File: src/rtl/hazard_unit_pkg.sv
// ============================================================================
// Module      : hazard_unit_pkg
// Description : Shared types and constants for the pipeline hazard unit.
// Revision    : 1.0 - initial release
// ============================================================================
`default_nettype none

package hazard_unit_pkg;

    localparam int WORD_WIDTH         = 32;
    localparam int REG_ADDR_WIDTH_DEF = 5;
    // Slot rd storage width; instantiations may use any REG_ADDR_WIDTH up to this.
    localparam int RD_MAX_WIDTH       = 8;

    typedef struct packed {
        logic                    valid;
        logic [RD_MAX_WIDTH-1:0] rd;
        logic                    write_en;
        logic                    load;
    } slot_t;

    localparam slot_t SLOT_BUBBLE = '0;

    typedef enum logic [1:0] {
        RUN    = 2'd0,
        FLUSH  = 2'd1,
        FREEZE = 2'd2
    } state_t;

    function automatic logic slot_hits(
        input slot_t                   s,
        input logic [RD_MAX_WIDTH-1:0] rs,
        input logic                    use_rs
    );
        return s.valid && s.write_en && use_rs && (rs != '0) && (s.rd == rs);
    endfunction

endpackage

`default_nettype wire

File: src/rtl/hazard_scoreboard.sv
// ============================================================================
// Module      : hazard_scoreboard
// Description : Tracks destination info of the instructions in EX, MEM and WB.
// Revision    : 1.0 - initial release
// ============================================================================
`default_nettype none

module hazard_scoreboard
    import hazard_unit_pkg::*;
#(
    parameter int REG_ADDR_WIDTH = REG_ADDR_WIDTH_DEF
) (
    input  logic                      clk,
    input  logic                      rst,
    input  logic                      stall,
    input  logic                      clear,
    input  logic [REG_ADDR_WIDTH-1:0] id_rd,
    input  logic                      id_write_en,
    input  logic                      id_load,
    output slot_t                     ex_slot,
    output slot_t                     mem_slot,
    output slot_t                     wb_slot
);

    slot_t r_ex;
    slot_t r_mem;
    slot_t r_wb;

    always_ff @(posedge clk or posedge rst) begin
        if (rst) begin
            r_ex  <= SLOT_BUBBLE;
            r_mem <= SLOT_BUBBLE;
            r_wb  <= SLOT_BUBBLE;
        end else if (!stall) begin
            if (clear) begin
                r_ex <= SLOT_BUBBLE;
            end else begin
                r_ex <= '{valid:    1'b1,
                          rd:       RD_MAX_WIDTH'(id_rd),
                          write_en: id_write_en,
                          load:     id_load};
            end
            r_mem <= r_ex;
            r_wb  <= r_mem;
        end
    end

    assign ex_slot  = r_ex;
    assign mem_slot = r_mem;
    assign wb_slot  = r_wb;

endmodule

`default_nettype wire

File: src/rtl/hazard_unit.sv
// ============================================================================
// Module      : hazard_unit
// Description : Pipeline hazard control: forwarding selects, load-use stall,
//               branch flush and memory freeze. Optional performance counters
//               are enabled by defining HAZARD_PERF_CNT_EN.
// Revision    : 1.0 - initial release
// ============================================================================
`default_nettype none

module hazard_unit
    import hazard_unit_pkg::*;
#(
    parameter int REG_ADDR_WIDTH = REG_ADDR_WIDTH_DEF
) (
    input  logic                      clk,
    input  logic                      rst,
    input  logic [REG_ADDR_WIDTH-1:0] id_rs1_i,
    input  logic [REG_ADDR_WIDTH-1:0] id_rs2_i,
    input  logic                      id_use_rs1_i,
    input  logic                      id_use_rs2_i,
    input  logic [REG_ADDR_WIDTH-1:0] id_rd_i,
    input  logic                      id_write_en_i,
    input  logic                      id_load_i,
    input  logic                      branch_taken_i,
    input  logic                      mem_busy_i,
    output logic                      pc_stall_o,
    output logic                      if_id_stall_o,
    output logic                      if_id_clear_o,
    output logic                      id_ex_stall_o,
    output logic                      id_ex_clear_o,
    output logic                      fwrd_opA_type1_o,
    output logic                      fwrd_opA_type2_o,
    output logic                      fwrd_opB_type1_o,
    output logic                      fwrd_opB_type2_o,
    output logic [WORD_WIDTH-1:0]     stall_cnt_o,
    output logic [WORD_WIDTH-1:0]     flush_cnt_o
);

    state_t r_state;
    state_t r_saved_state;
    state_t w_next_state;
    state_t w_next_saved;
    state_t w_eff_state;

    slot_t w_ex_slot;
    slot_t w_mem_slot;
    slot_t w_wb_slot;

    logic w_pc_stall;
    logic w_if_id_stall;
    logic w_if_id_clear;
    logic w_id_ex_stall;
    logic w_id_ex_clear;
    logic w_ex_rs1;
    logic w_ex_rs2;
    logic w_mem_rs1;
    logic w_mem_rs2;
    logic w_load_use;
    logic w_fwd_block;

    hazard_scoreboard #(
        .REG_ADDR_WIDTH (REG_ADDR_WIDTH)
    ) u_scoreboard (
        .clk         (clk),
        .rst         (rst),
        .stall       (w_id_ex_stall),
        .clear       (w_id_ex_clear),
        .id_rd       (id_rd_i),
        .id_write_en (id_write_en_i),
        .id_load     (id_load_i),
        .ex_slot     (w_ex_slot),
        .mem_slot    (w_mem_slot),
        .wb_slot     (w_wb_slot)
    );

    // WB is tracked for pipeline bookkeeping only; no forwarding path uses it.
    logic w_unused_slot_bits;
    assign w_unused_slot_bits = &{1'b0, w_wb_slot, w_mem_slot.load};

    assign w_ex_rs1   = slot_hits(w_ex_slot,  RD_MAX_WIDTH'(id_rs1_i), id_use_rs1_i);
    assign w_ex_rs2   = slot_hits(w_ex_slot,  RD_MAX_WIDTH'(id_rs2_i), id_use_rs2_i);
    assign w_mem_rs1  = slot_hits(w_mem_slot, RD_MAX_WIDTH'(id_rs1_i), id_use_rs1_i);
    assign w_mem_rs2  = slot_hits(w_mem_slot, RD_MAX_WIDTH'(id_rs2_i), id_use_rs2_i);
    assign w_load_use = w_ex_slot.load && (w_ex_rs1 || w_ex_rs2);

    always_ff @(posedge clk or posedge rst) begin
        if (rst) begin
            r_state       <= RUN;
            r_saved_state <= RUN;
        end else begin
            r_state       <= w_next_state;
            r_saved_state <= w_next_saved;
        end
    end

    always_comb begin
        w_next_state  = r_state;
        w_next_saved  = r_saved_state;
        w_pc_stall    = 1'b0;
        w_if_id_stall = 1'b0;
        w_if_id_clear = 1'b0;
        w_id_ex_stall = 1'b0;
        w_id_ex_clear = 1'b0;
        // Leaving FREEZE behaves as the interrupted state in the same cycle.
        w_eff_state   = (r_state == FREEZE) ? r_saved_state : r_state;

        if (mem_busy_i) begin
            w_pc_stall    = 1'b1;
            w_if_id_stall = 1'b1;
            w_id_ex_stall = 1'b1;
            w_next_state  = FREEZE;
            if (r_state != FREEZE) begin
                w_next_saved = r_state;
            end
        end else begin
            w_next_saved = RUN;
            case (w_eff_state)
                FLUSH: begin
                    w_if_id_clear = 1'b1;
                    w_next_state  = RUN;
                end
                default: begin
                    w_next_state = RUN;
                    if (branch_taken_i) begin
                        w_if_id_clear = 1'b1;
                        w_id_ex_clear = 1'b1;
                        w_next_state  = FLUSH;
                    end else if (w_load_use) begin
                        w_pc_stall    = 1'b1;
                        w_if_id_stall = 1'b1;
                        w_id_ex_clear = 1'b1;
                    end
                end
            endcase
        end
    end

    assign w_fwd_block = rst || w_id_ex_stall || w_id_ex_clear;

    assign pc_stall_o       = w_pc_stall    && !rst;
    assign if_id_stall_o    = w_if_id_stall && !rst;
    assign if_id_clear_o    = w_if_id_clear && !rst;
    assign id_ex_stall_o    = w_id_ex_stall && !rst;
    assign id_ex_clear_o    = w_id_ex_clear && !rst;
    assign fwrd_opA_type1_o = w_ex_rs1 && !w_ex_slot.load && !w_fwd_block;
    assign fwrd_opB_type1_o = w_ex_rs2 && !w_ex_slot.load && !w_fwd_block;
    assign fwrd_opA_type2_o = w_mem_rs1 && !w_ex_rs1 && !w_fwd_block;
    assign fwrd_opB_type2_o = w_mem_rs2 && !w_ex_rs2 && !w_fwd_block;

`ifdef HAZARD_PERF_CNT_EN
    logic [WORD_WIDTH-1:0] r_stall_cnt;
    logic [WORD_WIDTH-1:0] r_flush_cnt;

    always_ff @(posedge clk or posedge rst) begin
        if (rst) begin
            r_stall_cnt <= '0;
            r_flush_cnt <= '0;
        end else begin
            if (pc_stall_o) begin
                r_stall_cnt <= r_stall_cnt + WORD_WIDTH'(1);
            end
            if (if_id_clear_o) begin
                r_flush_cnt <= r_flush_cnt + WORD_WIDTH'(1);
            end
        end
    end

    assign stall_cnt_o = r_stall_cnt;
    assign flush_cnt_o = r_flush_cnt;
`else
    assign stall_cnt_o = '0;
    assign flush_cnt_o = '0;
`endif

endmodule

`default_nettype wire

File: config.mk
export PLATFORM = asap7
export DESIGN_NAME = hazard_unit
export DESIGN_NICKNAME = d
export VERILOG_FILES = /design/src/rtl/hazard_unit_pkg.sv /design/src/rtl/hazard_scoreboard.sv /design/src/rtl/hazard_unit.sv
export SDC_FILE = /design/constraint.sdc
export NUM_CORES = 1
export LEC_CHECK = 0
export BUFFER_PORTS_ARGS = -buffer_cell BUFx2_ASAP7_75t_R
export CORE_MARGIN = 3
export CORE_UTILIZATION = 47
export CORNER = BC
export DETAILED_ROUTE_END_ITERATION = 12
export PLACE_DENSITY = 0.79
export SYNTH_ARGS = -nofsm -noshare
export SYNTH_HDL_FRONTEND = slang
export SYNTH_SLANG_ARGS = --single-unit
File: constraint.sdc
# times in ps, capacitances in fF
create_clock -name clk -period 270 [get_ports clk]
set_input_delay 54 -clock clk [delete_from_list [all_inputs] [get_ports clk]]
set_output_delay 54 -clock clk [all_outputs]
set_load 0.5 [all_outputs]
==> out/results.md, run 1 <==
- **run status** finished with violations
- **failing checks** setup timing
- **worst setup margin** -18.4 ps
- **minimum period implied by the final worst setup slack** 288 ps
- **hold slack final** 42.1 ps
- **CTS Buf Count** 3
- **total global-route track usage** 0.0431
- **count of buffers inserted at the top-level ports** 31
- **Final Hold Viols** 0
- **PnR Total Power** 259 uW
- **wire length of the first global-routing pass** 927 um
- **maximum fanout encountered on the critical timing path** 4
- **Worst Path Arrival** 234 ps
- **final-stage net count** 277
- **max frequency** 3.47 GHz
- **number of distinct library cell variants in the gate-level netlist after synthesis** 27
- **routability congestion estimate** 0.531
- **Final Cycle Share** 1.07
- **CP cell instances** XNOR2x1 > OR4x1 > OR5x1 > AO21x2 > OAI22x1 > BUFx2
- **RSZ-0062 raised after global routing** yes
- **number of register bits inferred by synthesis** 19
- **Top delay family on crit path** simple AND/OR/NAND/NOR gates
- **share of total power in the clock network** 0.199
- **post-detailed-route DRC marker count** 0
- **worst hold path type** primary input to register
- **count leader, synth** BUFx2
- **Worst Tran Pin Value** 61.9 ps
- **switching power** 88.3 uW
- **area share of the leading cell type in the synthesized netlist** 0.302
- **internal power of the cells** 171 uW
- **number of detailed-route iterations in the first pass** 2
- **fraction of power spent switching nets** 0.340
- **starting density of the core** 0.500
- **max_slew headroom** 0.807
- **slowest stage cell, crit path** DFFASRHQNx1
- **clock tree root buffer cell** BUFx2
- **logic gate share of total power** 0.365
- **overall via count from detail_route** 1596
- **clock tree from TritonCTS** built
- **sequential share of the synthesized area** 0.302
- **vertical die dimension** 13.1 um
- **Seq pwr share** 0.436
- **startpoint types** register
- **number of max-slew violations in the final report** 0
- **average wire per standard cell** 2.09 um
- **Synth warnings** 1
- **CTS HTree Levels** 1
- **fillcell total** 288
- **Cell Pwr Density** 9730 nW/um2
- **# Max-Cap Violations** 0
- **buffer and inverter count on the worst path** 1
- **ys flop type** DFFASRHQNx1
- **pin count of the biggest net entering global routing** 28
- **Detail Route Antenna Nets** 0
- **Synth-to-Final Area Change** 11.7%
- **Bufs on Longest Clock Path** 2
- **most area-consuming cells after synthesis** DFFASRHQNx1 (30%), BUFx2 (21%), XNOR2x1 (5.9%)
- **routed wire length** 634 um
- **final setup vio count** 7
- **ports placed on the boundary** 96
- **vias per cell** 5.27
- **per-instance average area after synthesis** 0.117 um2
- **DPL Wire Length** 572 um
- **cell area after synthesis** 23.9 um2
- **clock-pin slew reported for the worst setup and hold paths after clock tree synthesis** 23 ps
- **number of DRC markers after the initial detailed-route iteration** 27
- **Clock Latency Late Sink** 33 ps
- **core box area** 47.7 um2
- **fraction of layout instances using a drive strength above 1** 0.289
- **diode count** 0
- **share of the core filled with cells** 0.558
- **ys async rst share** 1.00
- **kind of end point of the critical path** primary output
- **Die X-Extent** 13.1 um
- **cell taking the most area after synthesis** DFFASRHQNx1
- **worst clock skew** 2.37 ps
- **GR Overflow Total** 0
- **Critical Path Max Stage Delay** 58 ps
- **endpoint required time on the critical path** 216 ps
- **reported leakage power** 0.0128 uW
- **instance count of the mapped netlist** 204
- **total number of placement rows** 25
- **via count of the first global-routing pass** 1569
- **Worst IR Drop VDD** 2290 uV
- **top cells by count, synth** BUFx2 (70), DFFASRHQNx1 (19), INVx1 (16), AO21x1 (12)
- **kind of critical path** register to primary output
- **sink count of the clock tree** 19
- **die area** 172 um2
## routing by layer
layer,track usage,wire length [um],vias to the layer above,share of wire
M1,-,-,599,-
M2,0.0759,195,801,0.31
M3,0.0689,234,149,0.37
M4,0.0459,138,47,0.22
M5,0.0256,65,0,0.10
M6,0,0,0,0
M7,0,0,-,0
## cells in the final DEF (no fill, tap or decap), drive strengths merged
| cell type | n |
|---|---|
| AND4 | 4 |
| XNOR2 | 15 |
| NAND2 | 10 |
| AND3 | 10 |
| AND2 | 8 |
| AOI21 | 1 |
| OR2 | 2 |
| NOR3 | 1 |
| TIEHI | 19 |
| INV | 16 |
| XOR2 | 5 |
| NOR2 | 4 |
| OR4 | 2 |
| OR5 | 5 |
| BUF | 38 |
| AO21 | 14 |
| AO221 | 1 |
| OR3 | 1 |
| OA21 | 10 |
| OA211 | 1 |
| AO22 | 1 |
| OAI22 | 1 |
| DFFASRHQN | 19 |
| AND5 | 1 |
| TIELO | 64 |
## layout make-up
| cell class | instances | area [um2] | area share |
|---|---|---|---|
| Tie cell | 83 | 3.63 | 0.136 |
| Inverter | 16 | 0.700 | 0.0262 |
| Timing Repair Buffer | 34 | 2.60 | 0.0973 |
| Sequential cell | 19 | 7.20 | 0.270 |
| Multi-Input combinational cell | 97 | 10.8 | 0.405 |
| Tap cell | 50 | 1.46 | 0.0547 |
| Clock buffer | 4 | 0.292 | 0.0109 |
## tightest hold or removal path, cell delays in order
cell	delay, ps
BUFx2	10
OA21x2	15
AND3x1	10
## state kept, by name, summed over array words and instances, names as in the netlist
signal / cells
u_scoreboard.ex_slot: 8
u_scoreboard.mem_slot: 7
r_saved_state: 2
r_state: 2
## stage by stage
step                area (um2)  setup TNS (ps)  setup WS (ps)  cells
global placement          26.3               0           11.7    299
CTS                       26.7            -102          -18.9    303
floorplan                 27.4               0           27.8    285
detailed placement        26.3               0           9.96    299
finish                    26.7           -98.5          -18.4    303
global route              26.7            -150          -25.2    303
## worst paths after layout
check	endpoint	slack, ps	start	cells after the start
max in group asynchronous	u_scoreboard.mem_slot[2]$_DFFE_PP0N_	207	rst	3
max	if_id_stall_o	-18	u_scoreboard.ex_slot[4]$_DFFE_PP0N_	6
max reg2reg	u_scoreboard.ex_slot[1]$_DFFE_PP0N_	62	u_scoreboard.ex_slot[4]$_DFFE_PP0N_	6
min	u_scoreboard.ex_slot[0]$_DFFE_PP0N_	42	id_load_i	3
min reg2reg	u_scoreboard.mem_slot[10]$_DFFE_PP0N_	47	u_scoreboard.mem_slot[10]$_DFFE_PP0N_	2
min in group asynchronous	r_saved_state[0]$_DFFE_PP0P_	45	rst	3
## logic make-up (layout without fill, tap and decap cells)
family | Yosys count | after routing | share of synthesized area
compound gates | 29 | 29 | 0.123
xor+xnor | 20 | 20 | 0.139
buf+inv | 86 | 54 | 0.243
flops | 19 | 19 | 0.302
other cells | 2 | 83 | 0.00366
simple gates | 48 | 48 | 0.190
## power groups by stage
stage | clock network (uW) | logic (uW) | registers (uW)
after floorplan | 0 | 95.2 | 114
after global placement | 0 | 91.6 | 116
after global routing | 55.7 | 101 | 114
after CTS | 52.3 | 92.6 | 113
final | 51.6 | 94.8 | 113
after detailed placement | 0 | 92.1 | 116
## timing repair
action                                  CTS  global route
setup buffers                             0             0
endpoints found under the hold margin     0             0
pin swaps                                 3             1
endpoints found under the setup margin    7             7
gates resized for setup                   5             0
hold buffers                              0             0
No activity file was read; power rests on OpenSTA's default activity.
==> inputs of run 2 (changes only) <==
--- a/config.mk
+++ b/config.mk
@@ -7,10 +7,11 @@
 export LEC_CHECK = 0
 export BUFFER_PORTS_ARGS = -buffer_cell BUFx2_ASAP7_75t_R
 export CORE_MARGIN = 3
-export CORE_UTILIZATION = 47
+export CORE_UTILIZATION = 51
 export CORNER = BC
 export DETAILED_ROUTE_END_ITERATION = 12
-export PLACE_DENSITY = 0.79
+export PLACE_DENSITY = 0.85
+export REMOVE_ABC_BUFFERS = 1
 export SYNTH_ARGS = -nofsm -noshare
 export SYNTH_HDL_FRONTEND = slang
 export SYNTH_SLANG_ARGS = --single-unit
==> constraint.sdc (replaced) <==
# times in ps, capacitances in fF
create_clock -name clk -period 340 [get_ports clk]
set_input_delay 68 -clock clk [delete_from_list [all_inputs] [get_ports clk]]
set_output_delay 68 -clock clk [all_outputs]
set_load 0.5 [all_outputs]
==> out/results.md, run 2 (same netlist as run 1, synthesis figures left out) <==
- **number of hold buffers added after CTS** 0
- **die area** 165 um2
- **diode count** 0
- **count of buffers inserted at the top-level ports** 31
- **Die X-Extent** 12.8 um
- **Final Hold Viols** 0
- **clock-pin slew reported for the worst setup and hold paths after clock tree synthesis** 24 ps
- **startpoint types** register
- **starting density of the core** 0.542
- **wire length of the first global-routing pass** 922 um
- **number of detailed-route iterations in the first pass** 4
- **vias per cell** 5.41
- **number of DRC markers after the initial detailed-route iteration** 35
- **ports placed on the boundary** 96
- **endpoint required time on the critical path** 272 ps
- **minimum period implied by the final worst setup slack** 311 ps
- **Cell Pwr Density** 7830 nW/um2
- **vertical die dimension** 12.8 um
- **leading cell type in the layout, fill and taps excluded** TIELOx1
- **final setup vio count** 0
- **Final Cycle Share** 0.915
- **average wire per standard cell** 2.19 um
- **Bufs on Longest Clock Path** 2
- **CTS Buf Count** 3
- **Detail Route Antenna Nets** 0
- **Worst IR Drop VDD** 1600 uV
- **worst hold path type** register to register
- **total negative slack for setup checks** 0 ps
- **Synth-to-Final Area Change** 10.7%
- **number of gates resized after CTS** 0
- **RSZ-0062 raised after global routing** no
- **reported leakage power** 0.0125 uW
- **number of max-slew violations in the final report** 0
- **Worst Tran Pin Value** 65.7 ps
- **max frequency** 3.22 GHz
- **kind of critical path** register to primary output
- **clock tree from TritonCTS** built
- **run status** complete, no violations
- **leading cell types in the layout, fill and taps excluded** TIELOx1 (64), BUFx2 (35), DFFASRHQNx1 (19), TIEHIx1 (19), INVx1 (16)
- **CTS HTree Levels** 1
- **maximum fanout encountered on the critical timing path** 7
- **kind of end point of the critical path** primary output
- **DPL Wire Length** 594 um
- **number of flip-flops in the largest register** 8
- **worst setup margin** 29.0 ps
- **clock tree root buffer cell** BUFx2
- **total global-route track usage** 0.0459
- **worst setup slack after placement** 43.9 ps
- **sink count of the clock tree** 19
- **final-stage net count** 276
- **core box area** 44.1 um2
- **routability congestion estimate** 0.513
- **overall via count from detail_route** 1622
- **fraction of layout instances using a drive strength above 1** 0.286
- **max_slew headroom** 0.795
- **routed wire length** 657 um
- **worst clock skew** 2.30 ps
- **pin count of the biggest net entering global routing** 29
- **Worst Path Arrival** 243 ps
- **# Max-Cap Violations** 0
- **GR Overflow Total** 0
- **total number of placement rows** 24
- **count of buffers added by post-CTS timing repair for setup** 0
- **via count of the first global-routing pass** 1628
- **Clock Latency Late Sink** 34 ps
- **post-detailed-route DRC marker count** 0
run 2: layer usage:
layer / wire (um) / share of wire / global-route usage / vias to the layer above
M6: 0 / 0 / 0 / 0
M3: 272 / 0.41 / 0.0817 / 148
M5: 83 / 0.13 / 0.0335 / 0
M1: - / - / - / 602
M7: 0 / 0 / 0 / -
M2: 174 / 0.26 / 0.0722 / 814
M4: 127 / 0.19 / 0.0421 / 58
run 2: path summary, 6_finish.rpt:
| check | start | to | slack, ps | cells past startpoint |
|---|---|---|---|---|
| worst min-delay path | u_scoreboard.mem_slot[10]$_DFFE_PP0N_ | u_scoreboard.mem_slot[10]$_DFFE_PP0N_ | 49 | 2 |
| worst min register to register | u_scoreboard.mem_slot[10]$_DFFE_PP0N_ | u_scoreboard.mem_slot[10]$_DFFE_PP0N_ | 49 | 2 |
| max in group asynchronous | rst | u_scoreboard.ex_slot[0]$_DFFE_PP0N_ | 263 | 3 |
| worst max-delay path | u_scoreboard.ex_slot[6]$_DFFE_PP0N_ | if_id_stall_o | 29 | 6 |
| worst max register to register | u_scoreboard.ex_slot[6]$_DFFE_PP0N_ | u_scoreboard.ex_slot[10]$_DFFE_PP0N_ | 134 | 5 |
| min in group asynchronous | rst | r_state[0]$_DFF_PP0_ | 58 | 3 |
run 2: cell type report:
cell class	instances	area (um2)
clock buffers	4	0.292
well taps	48	1.40
multi-input cells	97	10.8
inverters	16	0.700
repair buffers	33	2.43
tie cells	83	3.63
flip-flops and latches	19	7.20
fillers	285	17.6
run 2: where the power goes:
group | leakage [uW] | total [uW] | switching, uW | internal, uW
Clock | 0.000174 | 41.8 | 26.1 | 15.7
Combinational | 0.0101 | 75.6 | 33.6 | 42.0
Sequential | 0.00222 | 89.8 | 11.8 | 78.0
Total | 0.0125 | 207 | 71.4 | 136
run 2: stage by stage:
step / total power (uW) / util / area, um2 / hold slack [ps] / cells
final: 207 / 0.600 / 26.4 / 49.0 / 300
after global routing: 216 / 0.600 / 26.4 / 50.5 / 300
after CTS: 206 / 0.600 / 26.4 / 48.7 / 300
after detailed placement: 166 / 0.593 / 26.2 / 48.3 / 296
after global placement: 165 / 0.593 / 26.2 / 47.1 / 296
after floorplan: 147 / - / 22.3 / 44.6 / 215
run 2: worst max-delay path, stage by stage, from the launching register on:
cell         delay, ps
DFFASRHQNx1         58
XNOR2x1             21
OR4x1               27
OR5x1               40
AO21x2              29
OAI22x1             15
BUFx2               17
==> inputs of run 3 (changes only) <==
--- a/config.mk
+++ b/config.mk
@@ -7,10 +7,10 @@
 export LEC_CHECK = 0
 export BUFFER_PORTS_ARGS = -buffer_cell BUFx2_ASAP7_75t_R
 export CORE_MARGIN = 3
-export CORE_UTILIZATION = 51
+export CORE_UTILIZATION = 43
 export CORNER = BC
 export DETAILED_ROUTE_END_ITERATION = 12
-export PLACE_DENSITY = 0.85
+export PLACE_DENSITY = 0.77
 export REMOVE_ABC_BUFFERS = 1
 export SYNTH_ARGS = -nofsm -noshare
 export SYNTH_HDL_FRONTEND = slang
==> constraint.sdc (replaced) <==
# times in ps, capacitances in fF
create_clock -name clk -period 280 [get_ports clk]
set_input_delay 56 -clock clk [delete_from_list [all_inputs] [get_ports clk]]
set_output_delay 56 -clock clk [all_outputs]
set_load 0.5 [all_outputs]
==> out/results.md, run 3 (same netlist as run 1, synthesis figures left out) <==
- **Bufs on Longest Clock Path** 2
- **wire length of the first global-routing pass** 910 um
- **worst hold path type** primary input to register
- **CP cell instances** XNOR2x1 > OR4x1 > OR5x1 > AO21x2 > AND4x1 > BUFx3
- **reported leakage power** 0.0131 uW
- **average wire per standard cell** 2.09 um
- **final setup vio count** 5
- **Worst Tran Pin Value** 57.4 ps
- **startpoint types** register
- **ports placed on the boundary** 96
- **total global-route track usage** 0.0412
- **maximum fanout encountered on the critical timing path** 4
- **number of max-slew violations in the final report** 0
- **number of detailed-route iterations in the first pass** 4
- **vertical die dimension** 13.5 um
- **share of the core filled with cells** 0.519
- **starting density of the core** 0.460
- **endpoint required time on the critical path** 224 ps
- **Critical Path Max Stage Delay** 58 ps
- **Worst IR Drop VDD** 2030 uV
- **worst setup slack after placement** 16.7 ps
- **minimum period implied by the final worst setup slack** 287 ps
- **end point of the worst hold path** u_scoreboard.ex_slot[0]$_DFFE_PP0N_
- **fraction of power spent switching nets** 0.340
- **kind of end point of the critical path** primary output
- **Cell Pwr Density** 9310 nW/um2
- **switching power** 85.2 uW
- **leading cell types in the layout, fill and taps excluded** TIELOx1 (64), BUFx2 (28), DFFASRHQNx1 (19), TIEHIx1 (19), INVx1 (16)
- **Detail Route Antenna Nets** 0
- **sink count of the clock tree** 19
- **number of hold buffers added after CTS** 0
- **number of flip-flops in the largest register** 8
- **Die X-Extent** 13.5 um
- **logic gate share of total power** 0.367
- **vias per cell** 5.21
- **worst hold start** id_load_i
- **RSZ-0062 raised after global routing** yes
- **DPL Wire Length** 583 um
- **slowest stage cell, crit path** DFFASRHQNx1
- **worst setup slack for register-to-register paths** 66 ps
- **Final Hold Viols** 0
- **via count of the first global-routing pass** 1582
- **Synth-to-Final Area Change** 12.8%
- **# Max-Cap Violations** 0
- **number of instances on the worst hold path** 3
- **clock-pin slew reported for the worst setup and hold paths after clock tree synthesis** 24 ps
- **kind of critical path** register to primary output
- **worst setup margin** -7.24 ps
- **count of buffers inserted at the top-level ports** 31
- **worst reg2reg startpoint** u_scoreboard.ex_slot[2]$_DFFE_PP0N_
- **hold slack final** 43.7 ps
- **internal power of the cells** 166 uW
- **clock tree from TritonCTS** built
- **max frequency** 3.48 GHz
- **leading cell type in the layout, fill and taps excluded** TIELOx1
- **diode count** 0
- **Worst Path Arrival** 231 ps
- **Seq pwr share** 0.434
- **number of DRC markers after the initial detailed-route iteration** 33
- **routed wire length** 642 um
- **final-stage net count** 279
- **fraction of layout instances using a drive strength above 1** 0.294
- **total number of placement rows** 26
- **routability congestion estimate** 0.515
- **failing checks** setup timing
- **pin count of the biggest net entering global routing** 28
- **overall via count from detail_route** 1600
- **core box area** 51.9 um2
- **run status** finished with violations
- **CTS HTree Levels** 1
- **Clock Latency Late Sink** 34 ps
- **post-detailed-route DRC marker count** 0
- **max_slew headroom** 0.821
- **Worst Reg2Reg Path Length in Cells** 6
- **endpoint of the worst-slack reg-to-reg timing path** u_scoreboard.ex_slot[10]$_DFFE_PP0N_
- **die area** 181 um2
- **GR Overflow Total** 0
- **worst clock skew** 3.36 ps
- **clock tree root buffer cell** BUFx2
- **Final Cycle Share** 1.03
- **share of total power in the clock network** 0.199
- **CTS Buf Count** 3
==> run 3: cell count changes in the layout (fill, tap and decap cells not counted), sizes merged <==
cell,previous run,this run
BUF,37,40
==> run 3: layout make-up <==
cell class	instances	area, um2
Timing Repair Buffer	36	2.80
Sequential cell	19	7.20
Clock buffer	4	0.292
Tie cell	83	3.63
Tap cell	52	1.52
Fill cell	331	25.0
Multi-Input combinational cell	97	10.8
Inverter	16	0.700
==> run 3: metal layers <==
layer	share of wire	up-vias	global-route usage	routed length [um]
M1	-	607	-	-
M2	0.27	798	0.0642	174
M3	0.39	137	0.0697	250
M4	0.21	56	0.0470	138
M5	0.12	2	0.0263	79
M6	0	0	0	0
M7	0	-	0	0
==> run 3: critical path: cells and delay by family, from the launching register on <==
kind | cells | cell delay (ps)
and+or+nand+nor | 3 | 79
DFF | 1 | 58
AOI/OAI and AO/OA | 1 | 27
buffers and inverters | 1 | 12
xor gates and xnor gates | 1 | 21
==> run 3: repair_timing <==
item | in CTS | in global routing
hold endpoints to repair | 0 | 0
resized for setup | 5 | 2
setup buffers | 0 | 1
pin swaps | 1 | 1
setup endpoints to repair | 5 | 7
==> run 3: metrics by stage <==
step / setup TNS (ps) / total power [uW] / instances / instance area (um2)
floorplan: 0 / 178 / 215 / 22.3
global placement: 0 / 200 / 302 / 26.4
detailed placement: 0 / 201 / 302 / 26.4
CTS: -35.1 / 250 / 306 / 26.8
global route: -79.2 / 261 / 307 / 26.9
finish: -31.5 / 251 / 307 / 26.9
==> run 3: power groups by stage <==
stage	Combinational, uW	Clock (uW)	Sequential [uW]
after floorplan	68.8	0	110
after global placement	88.9	0	111
after detailed placement	89.9	0	111
after CTS	90.4	50.6	109
after global routing	99.0	52.4	110
final	92.1	49.9	109
==> run 3: worst max-delay path by stage <==
stage / start / end / depth (start not counted)
2_1_floorplan: u_scoreboard.ex_slot[6]$_DFFE_PP0N_ / if_id_stall_o / 5
3_3_place_gp: id_rs1_i[4] / pc_stall_o / 7
3_5_place_dp: id_rs1_i[4] / fwrd_opA_type2_o / 7
4_1_cts: u_scoreboard.ex_slot[4]$_DFFE_PP0N_ / fwrd_opA_type2_o / 6
5_1_grt: u_scoreboard.ex_slot[4]$_DFFE_PP0N_ / if_id_stall_o / 6
6_report: u_scoreboard.ex_slot[2]$_DFFE_PP0N_ / fwrd_opA_type2_o / 6
